**src/rtl/dt_estimator_mc_if.sv**
```systemverilog
// Sample/result bundle for the multi-channel dT estimator.
// The master side drives samples and configuration; the slave side (the estimator) returns results.
interface dt_estimator_mc_if #(
    parameter int W    = 8,
    parameter int N_CH = 4
);
    localparam int CW = (N_CH > 1) ? $clog2(N_CH) : 1;

    logic                 in_valid;
    logic [CW-1:0]        in_ch;
    logic signed [W-1:0]  T_in;
    logic                 in_init;
    logic                 init_all;
    logic [7:0]           alpha;
    logic [3:0]           k_dt;
    logic [W-1:0]         d_max;

    logic                 out_valid;
    logic [CW-1:0]        out_ch;
    logic signed [W-1:0]  dT_out;
    logic                 dt_valid;
    logic                 sat;

    modport master (
        output in_valid, in_ch, T_in, in_init, init_all, alpha, k_dt, d_max,
        input  out_valid, out_ch, dT_out, dt_valid, sat
    );

    modport slave (
        input  in_valid, in_ch, T_in, in_init, init_all, alpha, k_dt, d_max,
        output out_valid, out_ch, dT_out, dt_valid, sat
    );
endinterface

```
**src/rtl/dt_estimator_mc.sv**
```systemverilog
// Multi-channel dT estimator: per-channel EMA of sample-to-sample deltas with
// shift post-scaling and symmetric clamping. A single two-stage datapath is shared
// by all channels; stage 2 forwards its writeback to stage 1 when both work on the same channel.
module dt_estimator_mc #(
    parameter int W      = 8,
    parameter int N_CH   = 4,
    parameter int F      = 7,
    parameter int WARMUP = 4
) (
    input  logic              clk,
    input  logic              rst,
    dt_estimator_mc_if.slave  bus
);
    localparam int CW = (N_CH > 1) ? $clog2(N_CH) : 1;
    localparam int AW = W + F + 1;
    localparam int PW = AW + 11;
    localparam int NW = (WARMUP > 0) ? $clog2(WARMUP + 1) : 1;
    localparam logic [NW-1:0] WARM_V = NW'(WARMUP);
    localparam logic [W-1:0]  DCAP   = {1'b0, {(W-1){1'b1}}};

    // EMA mix: (acc*(256-alpha) + ds*alpha) >>> 8 with full-width products, floor shift
    function automatic logic signed [PW-1:0] ema_mix(input logic signed [AW-1:0] acc,
                                                     input logic signed [AW-1:0] ds,
                                                     input logic [7:0] a);
        logic signed [PW-1:0] acc_x, ds_x, w_old, w_new, sum;
        acc_x = {{(PW-AW){acc[AW-1]}}, acc};
        ds_x  = {{(PW-AW){ds[AW-1]}}, ds};
        w_old = {{(PW-9){1'b0}}, 9'd256 - {1'b0, a}};
        w_new = {{(PW-8){1'b0}}, a};
        sum   = acc_x * w_old + ds_x * w_new;
        return sum >>> 8;
    endfunction

    // Symmetric saturation to +/-(dlim << F); hit flags that the clamp engaged
    function automatic logic signed [AW-1:0] clamp_sym(input logic signed [PW-1:0] e,
                                                       input logic [W-1:0] dlim,
                                                       output logic hit);
        logic signed [PW-1:0] lim;
        lim = {{(PW-W){1'b0}}, dlim} <<< F;
        hit = 1'b0;
        if (e > lim) begin
            hit = 1'b1;
            return AW'(lim);
        end else if (e < -lim) begin
            hit = 1'b1;
            return AW'(-lim);
        end
        return AW'(e);
    endfunction

    // Drop the fractional bits (floor) and narrow to the output width; the clamp keeps it in range
    function automatic logic signed [W-1:0] to_out(input logic signed [AW-1:0] acc);
        return W'(acc >>> F);
    endfunction

    // Per-channel state
    logic signed [W-1:0]  tprev_mem [N_CH];
    logic signed [AW-1:0] acc_mem   [N_CH];
    logic [NW-1:0]        cnt_mem   [N_CH];
    logic [N_CH-1:0]      primed_mem;

    // Stage-1 registers
    logic                 vld_p1;
    logic                 prime_p1;
    logic [CW-1:0]        ch_p1;
    logic signed [W-1:0]  t_p1;
    logic signed [W-1:0]  tprev_p1;
    logic signed [AW-1:0] acc_p1;
    logic [NW-1:0]        cnt_p1;
    logic [7:0]           alpha_p1;
    logic [3:0]           kdt_p1;
    logic [W-1:0]         dlim_p1;

    // Stage-1 read side
    logic                 accept;
    logic                 fwd;
    logic                 rd_primed;
    logic signed [W-1:0]  rd_tprev;
    logic signed [AW-1:0] rd_acc;
    logic [NW-1:0]        rd_cnt;

    // Stage-2 compute
    logic                 wb;
    logic signed [W:0]    delta;
    logic signed [AW-1:0] ds_sh;
    logic signed [AW-1:0] ds;
    logic signed [PW-1:0] ema;
    logic signed [AW-1:0] clamped;
    logic                 hit;
    logic signed [W-1:0]  nxt_tprev;
    logic signed [AW-1:0] nxt_acc;
    logic [NW-1:0]        nxt_cnt;
    logic                 nxt_sat;
    logic                 nxt_dtv;

    // Accept qualification and state read, with bypass of the writeback happening this cycle
    always_comb begin
        accept    = bus.in_valid && !bus.init_all && (int'(bus.in_ch) < N_CH);
        fwd       = vld_p1 && (ch_p1 == bus.in_ch);
        rd_primed = primed_mem[bus.in_ch];
        rd_tprev  = tprev_mem[bus.in_ch];
        rd_acc    = acc_mem[bus.in_ch];
        rd_cnt    = cnt_mem[bus.in_ch];
        if (fwd) begin
            rd_primed = 1'b1;
            rd_tprev  = nxt_tprev;
            rd_acc    = nxt_acc;
            rd_cnt    = nxt_cnt;
        end
    end

    // ---- stage 1: sample, channel, config and state captured ----

    // Stage-1 valid; init_all and out-of-range channels never enter the pipe
    always_ff @(posedge clk) begin
        if (rst) vld_p1 <= 1'b0;
        else     vld_p1 <= accept;
    end

    // Stage-1 data capture; qualified by vld_p1 so no reset needed
    always_ff @(posedge clk) begin
        prime_p1 <= bus.in_init || !rd_primed;
        ch_p1    <= bus.in_ch;
        t_p1     <= bus.T_in;
        tprev_p1 <= rd_tprev;
        acc_p1   <= rd_acc;
        cnt_p1   <= rd_cnt;
        alpha_p1 <= bus.alpha;
        kdt_p1   <= bus.k_dt;
        dlim_p1  <= (bus.d_max > DCAP) ? DCAP : bus.d_max;
    end

    // EMA update, clamp and warm-up count for the stage-1 sample
    always_comb begin
        hit       = 1'b0;
        wb        = vld_p1 && !bus.init_all;
        delta     = {t_p1[W-1], t_p1} - {tprev_p1[W-1], tprev_p1};
        ds_sh     = {delta, {F{1'b0}}};
        ds        = ds_sh >>> kdt_p1;
        ema       = ema_mix(acc_p1, ds, alpha_p1);
        clamped   = clamp_sym(ema, dlim_p1, hit);
        nxt_tprev = t_p1;
        if (prime_p1) begin
            nxt_acc = '0;
            nxt_cnt = '0;
            nxt_sat = 1'b0;
            nxt_dtv = 1'b0;
        end else begin
            nxt_acc = clamped;
            nxt_cnt = (cnt_p1 >= WARM_V) ? WARM_V : cnt_p1 + NW'(1);
            nxt_sat = hit;
            nxt_dtv = (nxt_cnt >= WARM_V);
        end
    end

    // ---- stage 2: state writeback and registered outputs ----

    // Channel state writeback; init_all wipes history but keeps T_prev, rst clears everything
    always_ff @(posedge clk) begin
        if (rst) begin
            primed_mem <= '0;
            for (int i = 0; i < N_CH; i++) begin
                tprev_mem[i] <= '0;
                acc_mem[i]   <= '0;
                cnt_mem[i]   <= '0;
            end
        end else if (bus.init_all) begin
            primed_mem <= '0;
            for (int i = 0; i < N_CH; i++) begin
                acc_mem[i] <= '0;
                cnt_mem[i] <= '0;
            end
        end else if (vld_p1) begin
            primed_mem[ch_p1] <= 1'b1;
            tprev_mem[ch_p1]  <= nxt_tprev;
            acc_mem[ch_p1]    <= nxt_acc;
            cnt_mem[ch_p1]    <= nxt_cnt;
        end
    end

    // Result registers; data fields hold between results
    always_ff @(posedge clk) begin
        if (rst) begin
            bus.out_valid <= 1'b0;
            bus.out_ch    <= '0;
            bus.dT_out    <= '0;
            bus.dt_valid  <= 1'b0;
            bus.sat       <= 1'b0;
        end else begin
            bus.out_valid <= wb;
            if (wb) begin
                bus.out_ch   <= ch_p1;
                bus.dT_out   <= to_out(nxt_acc);
                bus.dt_valid <= nxt_dtv;
                bus.sat      <= nxt_sat;
            end
        end
    end
endmodule

```
**src/flat_wrapper.sv**
```systemverilog
// flat-port wrapper written by rule: the top's interface ports become plain ports
module dt_estimator_mc_flat 
#(
    parameter int W      = 8,
    parameter int N_CH   = 4,
    parameter int F      = 7,
    parameter int WARMUP = 4
)
  (clk, rst, bus_in_valid, bus_in_ch, bus_T_in, bus_in_init, bus_init_all, bus_alpha, bus_k_dt, bus_d_max, bus_out_valid, bus_out_ch, bus_dT_out, bus_dt_valid, bus_sat);
  dt_estimator_mc_if #(.W(W), .N_CH(N_CH)) bus_i ();
  input  logic clk;
  input  logic rst;
  input wire logic [$bits(bus_i.in_valid)-1:0] bus_in_valid;
  input wire logic [$bits(bus_i.in_ch)-1:0] bus_in_ch;
  input wire logic [$bits(bus_i.T_in)-1:0] bus_T_in;
  input wire logic [$bits(bus_i.in_init)-1:0] bus_in_init;
  input wire logic [$bits(bus_i.init_all)-1:0] bus_init_all;
  input wire logic [$bits(bus_i.alpha)-1:0] bus_alpha;
  input wire logic [$bits(bus_i.k_dt)-1:0] bus_k_dt;
  input wire logic [$bits(bus_i.d_max)-1:0] bus_d_max;
  output wire logic [$bits(bus_i.out_valid)-1:0] bus_out_valid;
  output wire logic [$bits(bus_i.out_ch)-1:0] bus_out_ch;
  output wire logic [$bits(bus_i.dT_out)-1:0] bus_dT_out;
  output wire logic [$bits(bus_i.dt_valid)-1:0] bus_dt_valid;
  output wire logic [$bits(bus_i.sat)-1:0] bus_sat;
  assign bus_i.in_valid = bus_in_valid;
  assign bus_i.in_ch = bus_in_ch;
  assign bus_i.T_in = bus_T_in;
  assign bus_i.in_init = bus_in_init;
  assign bus_i.init_all = bus_init_all;
  assign bus_i.alpha = bus_alpha;
  assign bus_i.k_dt = bus_k_dt;
  assign bus_i.d_max = bus_d_max;
  assign bus_out_valid = bus_i.out_valid;
  assign bus_out_ch = bus_i.out_ch;
  assign bus_dT_out = bus_i.dT_out;
  assign bus_dt_valid = bus_i.dt_valid;
  assign bus_sat = bus_i.sat;
  dt_estimator_mc #(.W(W), .N_CH(N_CH), .F(F), .WARMUP(WARMUP)) u_core (.clk(clk), .rst(rst), .bus(bus_i));
endmodule
```
**config.mk**
```make
export PLATFORM = asap7
export DESIGN_NAME = dt_estimator_mc_flat
export DESIGN_NICKNAME = d
export VERILOG_FILES = /design/src/rtl/dt_estimator_mc_if.sv /design/src/rtl/dt_estimator_mc.sv /design/src/flat_wrapper.sv
export SDC_FILE = /design/constraint.sdc
export NUM_CORES = 1
export LEC_CHECK = 0
export BUFFER_PORTS_ARGS = -buffer_cell BUFx2_ASAP7_75t_R
export CAP_MARGIN = 20
export CORE_MARGIN = 1.2
export CORE_UTILIZATION = 40
export CORNER = TC
export DETAILED_ROUTE_END_ITERATION = 6
export GPL_TIMING_DRIVEN = 0
export PLACE_DENSITY = 0.61
export SYNTH_ARGS = -nofsm -noshare
export SYNTH_HDL_FRONTEND = slang
export SYNTH_SLANG_ARGS = --single-unit
```
**constraint.sdc**
```tcl
# times in ps, capacitances in fF
create_clock -name clk -period 1735 [get_ports clk]
set_clock_uncertainty 20 [all_clocks]
set_input_delay 173.5 -clock clk [delete_from_list [all_inputs] [get_ports clk]]
set_output_delay 173.5 -clock clk [all_outputs]
set_load 3 [all_outputs]
```
==> run_results.csv, run 1 <==
group,metric,value,unit
synthesis,postSynthRegisterBits,184,
synthesis,synth_sequential_area_ratio,18.3,%
detailed_routing,wl_m2,2470,um
sta,setup_repair_after_global_routing_missed_its_margin,"false",
synthesis,synth.distinct_cells,48,
synthesis,synthesis.yosys.warnings,1,
cells_and_area,leading_cell_type_in_the_layout_fill_and_taps_excluded,"INVx1_ASAP7_75t_R",
worst_setup_path,critical-path-slowest-cell,"FAx1_ASAP7_75t_R",
sta,worst-slew-pin-transition,164,ps
sta,period_minus_slack,1620,ps
cts,worst_skew_pair.late_latency,90,ps
job,drv.max_cap_violation_count,0,
placement,dpl.hpwl,5560,um
cts,tritoncts.num_buffers,17,
floorplan,die_area,870,um2
worst_setup_path,setup_crit_end_kind,"flip-flop",
placement,routability_congestion_estimate_from_global_placement,0.587,
cells_and_area,drive_above_1_share,32.5,%
worst_setup_path,timing.reg2reg.worst_path_depth,41,
floorplan,chipWidth,29.5,um
worst_setup_path,critPathLaunchType,"flip-flop",
synthesis,synthesis.instances,2508,
cts,clock_tree_from_tritoncts,"built",
cts,post-cts-setup-buffers,0,
worst_setup_path,crit_top_cell,"FAx1_ASAP7_75t_R",
worst_hold_path,worst_hold_path_type,"reg -> reg",
grt,grt_pass1_wl,10500,um
worst_setup_path,cp.arrival,1657,ps
cts,clock_tree_root,"BUFx8_ASAP7_75t_R",
cts,postCtsHoldBufs,0,
cts,cts_resized,0,
detailed_routing,routed_via_density,7.37,
worst_setup_path,critical_path_required,1772,ps
floorplan,pin_count,48,
floorplan,floorplan.rows,99,
sta,setup_tns,0,ps
grt,grt_start_max_net_pins,17,
detailed_routing,ant_nets,0,
detailed_routing,wire_length_on_m4,563,um
cts,clock_sinks,184,
floorplan,floorplan.initialDensity,40.7,%
worst_hold_path,worstHoldPathCells,1,
synthesis,syn_area_per_cell,0.117,um2
sta,report.final.slew_viol_count,0,
worst_setup_path,max_stage_delay,97,ps
placement,place.port_buffers,47,
synthesis,syn_area,294,um2
grt,track_usage,9.45,%
cells_and_area,fillers,3631,
grt,vias_in_the_first_global_route,20000,
cells_and_area,layout.cells.most_common_list,"INVx1_ASAP7_75t_R, FAx1_ASAP7_75t_R, NOR2x1_ASAP7_75t_R",
cts,path_clk_slew,14,ps
floorplan,die_y,29.5,um
sta,timing_hold_violations_final,0,
detailed_routing,finalWirelength,6750,um
floorplan,core_area,722,um2
synthesis,async_flop_share,0,%
synthesis,dominantRegCellSynth,"DFFHQNx1_ASAP7_75t_R",
outcome,status,"completed",
sta,finalSetupViolations,0,
detailed_routing,detailedRoute.firstIterationViolations,505,
cells_and_area,area.growth.synth_to_final,6.36,%
cells_and_area,final_nets,2836,
synthesis,syn_nets,2770,
detailed_routing,routed_wire_length_per_instance,2.38,um
detailed_routing,detailroute.wirelength.m3,3630,um
detailed_routing,top_layer_used,"M6",
sta,fmax,617,MHz
grt,grt-ovfl-total,0,
worst_setup_path,worst-setup-path-type,"reg -> reg",
cts,clock_tree.buffer_depth,2,
worst_setup_path,crit_path_max_fanout,10,
detailed_routing,detailed_routing_iterations_pass_1,4,
detailed_routing,route.detailed.drc,0,
cells_and_area,n_antenna_cell,0,
sta,rel_slew_slack,48.8,%
sta,final_min_period_over_clock_period,93.4,%
cts,cts_htree_levels,4,
detailed_routing,detailroute.via_count,20900,
[area by class of cell]
cell class	count	area (um2)	share of cell area, %
plain buffers	142	11.7	3.74
inverters	495	21.8	6.96
tie cells	1	0.0437	0.0140
clock inverters	8	1.71	0.546
well taps	248	7.23	2.32
clock buffers	22	6.30	2.02
flip-flops and latches	184	53.7	17.2
multi-input cells	1686	207	66.1
repair buffers	47	3.43	1.10
[critical path, delay by kind of cell (launching register included)]
| family | cells | cell delay (ps) |
|---|---|---|
| AND/OR/NAND/NOR | 8 | 307 |
| buffers and inverters | 7 | 172 |
| adder cells (fa/ha/maj) | 12 | 602 |
| AO/OA/AOI/OAI | 14 | 412 |
| flip-flops | 1 | 63 |
[per-layer routing]
metal / up-vias / global-route usage (%)
M7: - / 0
M6: 0 / 0
M5: 2 / 1.34
M4: 84 / 1.54
M3: 1093 / 21.1
M2: 12000 / 21.5
M1: 7654 / -
[cells by family after synthesis]
group           synth area share [%]
fa+ha+maj                       17.5
flops                           18.3
buf+inv                         11.4
other cells                   0.0149
xor+xnor                        8.77
compound gates                  21.1
simple gates                    22.9
[per-stage QoR]
stage / std cells / hold WS [ps] / setup WS, ps / area (um2) / util [%]
after floorplan: 2508 / 29.5 / 281 / 294 / -
after global placement: 2803 / 31.1 / 142 / 304 / 42.2
after detailed placement: 2803 / 31.7 / 132 / 304 / 42.2
after CTS: 2833 / 31.6 / 123 / 312 / 43.3
after global routing: 2833 / 32.1 / 61.7 / 312 / 43.3
final: 2833 / 31.5 / 115 / 312 / 43.3
[synth_stat cells, types with 51 or more instances]
| cell type | n | area [um2] |
|---|---|---|
| NOR2x1_ASAP7_75t_R | 214 | 18.7 |
| OAI21x1_ASAP7_75t_R | 57 | 6.65 |
| OA211x2_ASAP7_75t_R | 87 | 10.1 |
| OA21x2_ASAP7_75t_R | 74 | 7.55 |
| INVx1_ASAP7_75t_R | 490 | 21.4 |
| FAx1_ASAP7_75t_R | 227 | 46.3 |
| OAI22x1_ASAP7_75t_R | 51 | 7.44 |
| DFFHQNx1_ASAP7_75t_R | 184 | 53.7 |
| AND2x2_ASAP7_75t_R | 118 | 10.3 |
| OR2x2_ASAP7_75t_R | 106 | 9.27 |
| AO21x1_ASAP7_75t_R | 97 | 8.49 |
| XOR2x2_ASAP7_75t_R | 62 | 9.94 |
| NAND2x1_ASAP7_75t_R | 108 | 9.45 |
| XNOR2x2_ASAP7_75t_R | 91 | 14.6 |
| BUFx2_ASAP7_75t_R | 119 | 8.68 |
| OR3x1_ASAP7_75t_R | 105 | 9.19 |
[state kept, by name (all words and copies together), names as in the netlist, 8 cells and up]
register and cells:
u_core.dlim_p1 8, u_core.alpha_p1 8, u_core.acc_mem 64, u_core.acc_p1 16, u_core.tprev_p1 8, u_core.cnt_mem 12, u_core.nxt_tprev 8, u_core.tprev_mem 32
u_core.bus.dT_out 8
[path summary, 6_finish.rpt]
path                          start                     end  slack (ps)
max             u_core.nxt_tprev[1]    u_core.acc_mem[2][2]         115
min          u_core.tprev_mem[3][6]  u_core.tprev_mem[3][6]          32
max reg2reg     u_core.nxt_tprev[1]    u_core.acc_mem[2][2]         115
min reg2reg  u_core.tprev_mem[3][6]  u_core.tprev_mem[3][6]          32
Power of run 1 is not shown: default switching activity piles up to over one toggle a cycle in this logic, so the estimate is an artifact.
==> inputs of run 2 (changes only) <==
ABC_AREA = 1   (was unset)
SETUP_SLACK_MARGIN = 40.0   (was unset)
==> run 2 against run 1 <==
  * Sequential share of layout area grew 0.33 points
  * Synthesized area decreased by 2.4%
  * Utilization is 0.14 points higher
  * Clock-buffer cell count up 1
  * Critical endpoint is now u_core.acc_p1[11]
  * Global-route usage down 0.60 points
  * Die area down 2.2%
==> run_results.csv, run 2 <==
group,metric,value,unit
outcome,status,"completed",
sta,report.final.slew_viol_count,0,
sta,fmax,636,MHz
grt,track_usage,8.86,%
cells_and_area,layout.cells.most_common_list,"INVx1_ASAP7_75t_R, NAND2x1_ASAP7_75t_R, FAx1_ASAP7_75t_R",
sta,finalSetupViolations,0,
grt,grt_pass1_wl,9830,um
placement,dpl.hpwl,5210,um
cts,post-cts-setup-buffers,0,
synthesis,async_flop_share,0,%
detailed_routing,detailroute.via_count,19800,
placement,place.port_buffers,46,
cells_and_area,final_nets,2876,
synthesis,synth_top_cell_area_share,18.7,%
sta,worst-slew-pin-transition,169,ps
cells_and_area,drive_above_1_share,22.2,%
synthesis,synth_largest_area_cell,"DFFHQNx1_ASAP7_75t_R",
job,drv.max_cap_violation_count,0,
cts,postCtsHoldBufs,0,
cells_and_area,top_regs,"u_core.acc_mem x64, u_core.tprev_mem x32, u_core.acc_p1 x16",
cts,clock_sinks,184,
cts,worst_skew_pair.late_latency,90,ps
detailed_routing,routed_wire_length_per_instance,2.16,um
cts,tritoncts.num_buffers,17,
cells_and_area,flip_flop_count_of_the_largest_register_after_layout,64,
detailed_routing,routed_via_density,6.90,
floorplan,pin_count,48,
grt,grt-ovfl-total,0,
cts,cts_resized,0,
cells_and_area,area.growth.synth_to_final,6.96,%
sta,timing_hold_violations_final,0,
synthesis,syn_area_per_cell,0.112,um2
worst_setup_path,crit_path_max_fanout,9,
sta,final_min_period_over_clock_period,90.7,%
cts,clock_tree_from_tritoncts,"built",
worst_setup_path,critPathLaunchType,"flip-flop",
worst_setup_path,reg2reg_slack,162,ps
worst_setup_path,cp.arrival,1618,ps
synthesis,syn_nets,2811,
cts,cts_htree_levels,4,
floorplan,die_y,29.2,um
sta,setup_repair_after_global_routing_missed_its_margin,"false",
sta,setup_tns,0,ps
synthesis,synth_most_common_cell,"INVx1_ASAP7_75t_R",
worst_setup_path,critical-path-slowest-cell,"FAx1_ASAP7_75t_R",
cells_and_area,top_register,"u_core.acc_mem",
cts,clock_tree_root,"BUFx8_ASAP7_75t_R",
floorplan,core_area,706,um2
detailed_routing,detailed_routing_iterations_pass_1,4,
sta,period_minus_slack,1573,ps
grt,grt_start_max_net_pins,18,
synthesis,postSynthRegisterBits,184,
floorplan,chipWidth,29.2,um
synthesis,syn_area,287,um2
synthesis,synth_sequential_area_ratio,18.7,%
detailed_routing,detailedRoute.firstIterationViolations,317,
worst_setup_path,worst-setup-path-type,"reg -> reg",
cts,clock_tree.buffer_depth,2,
cts,path_clk_slew,15,ps
sta,rel_slew_slack,47.1,%
synthesis,dominantRegCellSynth,"DFFHQNx1_ASAP7_75t_R",
synthesis,synthesis.instances,2549,
synthesis,synth.distinct_cells,36,
cells_and_area,n_antenna_cell,0,
floorplan,floorplan.initialDensity,40.6,%
detailed_routing,route.detailed.drc,0,
synthesis,synth_area_leaders,"DFFHQNx1_ASAP7_75t_R, FAx1_ASAP7_75t_R, INVx1_ASAP7_75t_R, NAND2x1_ASAP7_75t_R, XOR2x2_ASAP7_75t_R",
worst_setup_path,setup_crit_end_kind,"flip-flop",
detailed_routing,finalWirelength,6190,um
cells_and_area,leading_cell_type_in_the_layout_fill_and_taps_excluded,"INVx1_ASAP7_75t_R",
floorplan,floorplan.rows,98,
worst_setup_path,max_stage_delay,127,ps
worst_hold_path,worst_hold_path_type,"reg -> reg",
placement,routability_congestion_estimate_from_global_placement,0.594,
floorplan,die_area,851,um2
detailed_routing,ant_nets,0,
synthesis,synthesis.yosys.warnings,1,
worst_setup_path,critical_path_required,1780,ps
synthesis,ys_top_cells_by_count,"INVx1_ASAP7_75t_R, NAND2x1_ASAP7_75t_R, FAx1_ASAP7_75t_R",
grt,vias_in_the_first_global_route,19100,
## run 2: cell count changes in the layout (fill, tap and decap cells not counted), sizes merged, moves of 60 or more
cell | before | now
AND2 | 118 | 195
AOI21 | 35 | 123
INV | 499 | 611
NAND2 | 108 | 248
OA211 | 87 | 1
OAI21 | 57 | 132
OR2 | 106 | 21
OR3 | 105 | 8
XNOR2 | 98 | 21
XOR2 | 62 | 122
## run 2: through the flow
stage / cell area [um2] / hold WS (ps) / instances / util [%] / setup WS [ps]
global route: 306 / 34.6 / 2872 / 43.4 / 92.4
floorplan: 287 / 32.2 / 2549 / - / 378
global placement: 297 / 33.6 / 2841 / 42.1 / 196
CTS: 306 / 33.8 / 2872 / 43.4 / 173
finish: 306 / 33.6 / 2872 / 43.4 / 162
detailed placement: 297 / 33.8 / 2841 / 42.1 / 178
## run 2: layer usage
| metal | global-route usage [%] | up-vias | wire length, um | share of wire, % |
|---|---|---|---|---|
| M5 | 1.36 | 0 | 89 | 1.4 |
| M1 | - | 7466 | - | - |
| M3 | 19.3 | 892 | 3290 | 53 |
| M6 | 0 | 0 | 0 | 0 |
| M7 | 0 | - | 0 | 0 |
| M4 | 1.31 | 76 | 411 | 6.6 |
| M2 | 20.7 | 11400 | 2400 | 39 |
## run 2: kinds of logic after synthesis
group           after synthesis  synth area share, %
compound gates              545                 21.5
xor+xnor                    143                 8.01
fa+ha+maj                   233                 16.4
buf+inv                     697                 11.6
flops                       184                 18.7
other cells                   1               0.0153
simple gates                746                 23.7
## run 2: cell type report
type | count | area, um2
plain buffers | 89 | 6.66
fillers | 3600 | 399
repair buffers | 46 | 3.35
clock buffers | 23 | 7.38
clock inverters | 8 | 2.04
well taps | 246 | 7.17
multi-input cells | 1667 | 199
tie cells | 1 | 0.0437
inverters | 608 | 26.7
flip-flops and latches | 184 | 53.7
## run 2: critical path, delay by kind of cell, from the launching register on
family	cells	cell delay (ps)
XOR/XNOR	2	102
AO/OA/AOI/OAI	17	435
flip-flops	1	72
buffers and inverters	9	230
adder cells (fa/ha/maj)	5	388
AND/OR/NAND/NOR	11	289
## run 2: path summary, 6_finish.rpt
path,depth (start not counted),start,endpoint
hold / removal,1,u_core.cnt_mem[1][2],u_core.cnt_mem[1][2]
setup reg to reg,44,u_core.nxt_tprev[1],u_core.acc_p1[11]
setup / recovery,44,u_core.nxt_tprev[1],u_core.acc_p1[11]
hold reg to reg,1,u_core.cnt_mem[1][2],u_core.cnt_mem[1][2]
Power of run 2 is left out for the same reason.
==> inputs of run 3 (changes only) <==
CORE_UTILIZATION = 64   (was 40)
MAX_ROUTING_LAYER = M5   (was unset)
PLACE_DENSITY = 0.87   (was 0.61)
==> run 3 against run 2 <==
  * Sequential share of layout area increased by 0.30 points
  * Worst setup slack improved by 23 ps
  * Non-clock buffer count unchanged
  * Register-to-register slack improved by 23 ps
  * Clock-buffer cell count increased by 2
  * Fmax increased by 1.5%
==> run_results.csv, run 3 (synthesized netlist as in run 2, its figures left out) <==
group,metric,value,unit
placement,routability_congestion_estimate_from_global_placement,0.697,
placement,numPlacedInstances,2749,
grt,vias_in_the_first_global_route,19800,
placement,dpl.hpwl,4850,um
cells_and_area,top_register,"u_core.acc_mem",
sta,final_min_period_over_clock_period,89.3,%
cts,cts_resized,0,
cts,clock_tree_root,"BUFx4_ASAP7_75t_R",
sta,timing_hold_violations_final,0,
worst_setup_path,critPathLaunchType,"flip-flop",
cts,post-cts-setup-buffers,0,
sta,finalSetupViolations,0,
floorplan,floorplan.initialDensity,65.3,%
worst_setup_path,setup_crit_end_kind,"flip-flop",
floorplan,chipWidth,23.6,um
placement,place.port_buffers,46,
detailed_routing,ant_nets,0,
cts,clock_sinks,184,
worst_setup_path,critical_path_required,1789,ps
worst_setup_path,crit_top_cell,"OAI21x1_ASAP7_75t_R",
worst_setup_path,crit_path_max_fanout,9,
sta,report.final.slew_viol_count,0,
sta,rel_slew_slack,48.3,%
cells_and_area,leading_cell_type_in_the_layout_fill_and_taps_excluded,"INVx1_ASAP7_75t_R",
sta,setup_repair_after_global_routing_missed_its_margin,"false",
cts,clock_tree_from_tritoncts,"built",
cells_and_area,layout.cells.most_common_list,"INVx1_ASAP7_75t_R, NAND2x1_ASAP7_75t_R, FAx1_ASAP7_75t_R",
sta,period_minus_slack,1550,ps
worst_setup_path,worst-setup-path-type,"reg -> reg",
detailed_routing,detailed_routing_iterations_pass_1,4,
grt,grt_start_max_net_pins,17,
grt,grt-ovfl-total,0,
cts,postCtsHoldBufs,0,
detailed_routing,routed_wire_length_per_instance,2.07,um
cells_and_area,area.growth.synth_to_final,5.16,%
sta,holdWs,34.1,ps
cells_and_area,layoutNonFillerInstCount,2780,
detailed_routing,detailedRoute.firstIterationViolations,425,
cts,cts_htree_levels,4,
sta,worst-slew-pin-transition,165,ps
floorplan,pin_count,48,
cts,tritoncts.num_buffers,17,
cts,clock_tree.buffer_depth,2,
sta,fmax,645,MHz
cells_and_area,final_nets,2876,
grt,track_usage,16.7,%
cells_and_area,drive_above_1_share,22.2,%
detailed_routing,detailroute.via_count,20000,
outcome,status,"completed",
worst_setup_path,cp.arrival,1604,ps
job,drv.max_cap_violation_count,0,
floorplan,die_area,555,um2
detailed_routing,routed_via_density,7.20,
detailed_routing,route.detailed.drc,0,
worst_hold_path,worst_hold_path_type,"reg -> reg",
floorplan,core_area,439,um2
worst_setup_path,max_stage_delay,124,ps
floorplan,floorplan.rows,77,
sta,setup_tns,0,ps
floorplan,die_y,23.6,um
cts,worst_skew_pair.late_latency,93,ps
detailed_routing,finalWirelength,5770,um
cells_and_area,finalCoreUtilization,68.6,%
cells_and_area,top_regs,"u_core.acc_mem x64, u_core.tprev_mem x32, u_core.acc_p1 x16",
worst_setup_path,critical-path-slowest-cell,"FAx1_ASAP7_75t_R",
cts,path_clk_slew,19,ps
grt,grt_pass1_wl,9460,um
cells_and_area,flip_flop_count_of_the_largest_register_after_layout,64,
cells_and_area,n_antenna_cell,0,
[run 3: cell types whose count changed in the layout (fill, tap and decap cells not counted)]
cell	delta
BUFx8_ASAP7_75t_R	-1
INVx6_ASAP7_75t_R	+2
INVx3_ASAP7_75t_R	+1
BUFx4_ASAP7_75t_R	+1
BUFx16f_ASAP7_75t_R	-16
BUFx10_ASAP7_75t_R	+16
CKINVDCx5p33_ASAP7_75t_R	-1
CKINVDCx6p67_ASAP7_75t_R	-4
BUFx24_ASAP7_75t_R	+2
[run 3: area by class of cell]
type	count	area, um2
clock inverter	6	0.627
tap	154	4.49
fill	2133	138
inverter	608	26.7
buffer	89	6.66
tie	1	0.0437
timing repair buffer	46	3.35
multi-input combinational	1667	199
clock buffer	25	6.31
sequential	184	53.7
[run 3: worst paths after layout]
path / start / to / slack, ps / cells after the start
max: u_core.nxt_tprev[1] / u_core.acc_mem[0][8] / 185 / 44
min reg2reg: u_core.cnt_mem[2][2] / u_core.cnt_mem[2][2] / 34 / 1
max reg2reg: u_core.nxt_tprev[1] / u_core.acc_mem[0][8] / 185 / 44
min: u_core.cnt_mem[2][2] / u_core.cnt_mem[2][2] / 34 / 1
[run 3: routing by layer]
metal / up-vias / track usage, % / wire length, um
M2: 11200 / 27.9 / 1860
M6: 0 / - / 0
M3: 1231 / 28.8 / 3140
M7: - / - / 0
M5: 0 / 2.57 / 142
M4: 105 / 2.61 / 625
M1: 7466 / - / -
[run 3: critical path: cells and delay by family, from the launching register on]
family	cells	cell delay (ps)
compound gates	17	425
fa+ha+maj	5	380
simple gates	11	291
buf+inv	9	230
xor+xnor	2	101
flops	1	69
[run 3: through the flow]
stage                     cell area [um2]  worst slack (ps)
after floorplan                       287               378
after global placement                294               227
after detailed placement              294               204
after CTS                             301               201
after global routing                  301               125
final                                 301               185
Power of run 3 is left out for the same reason.
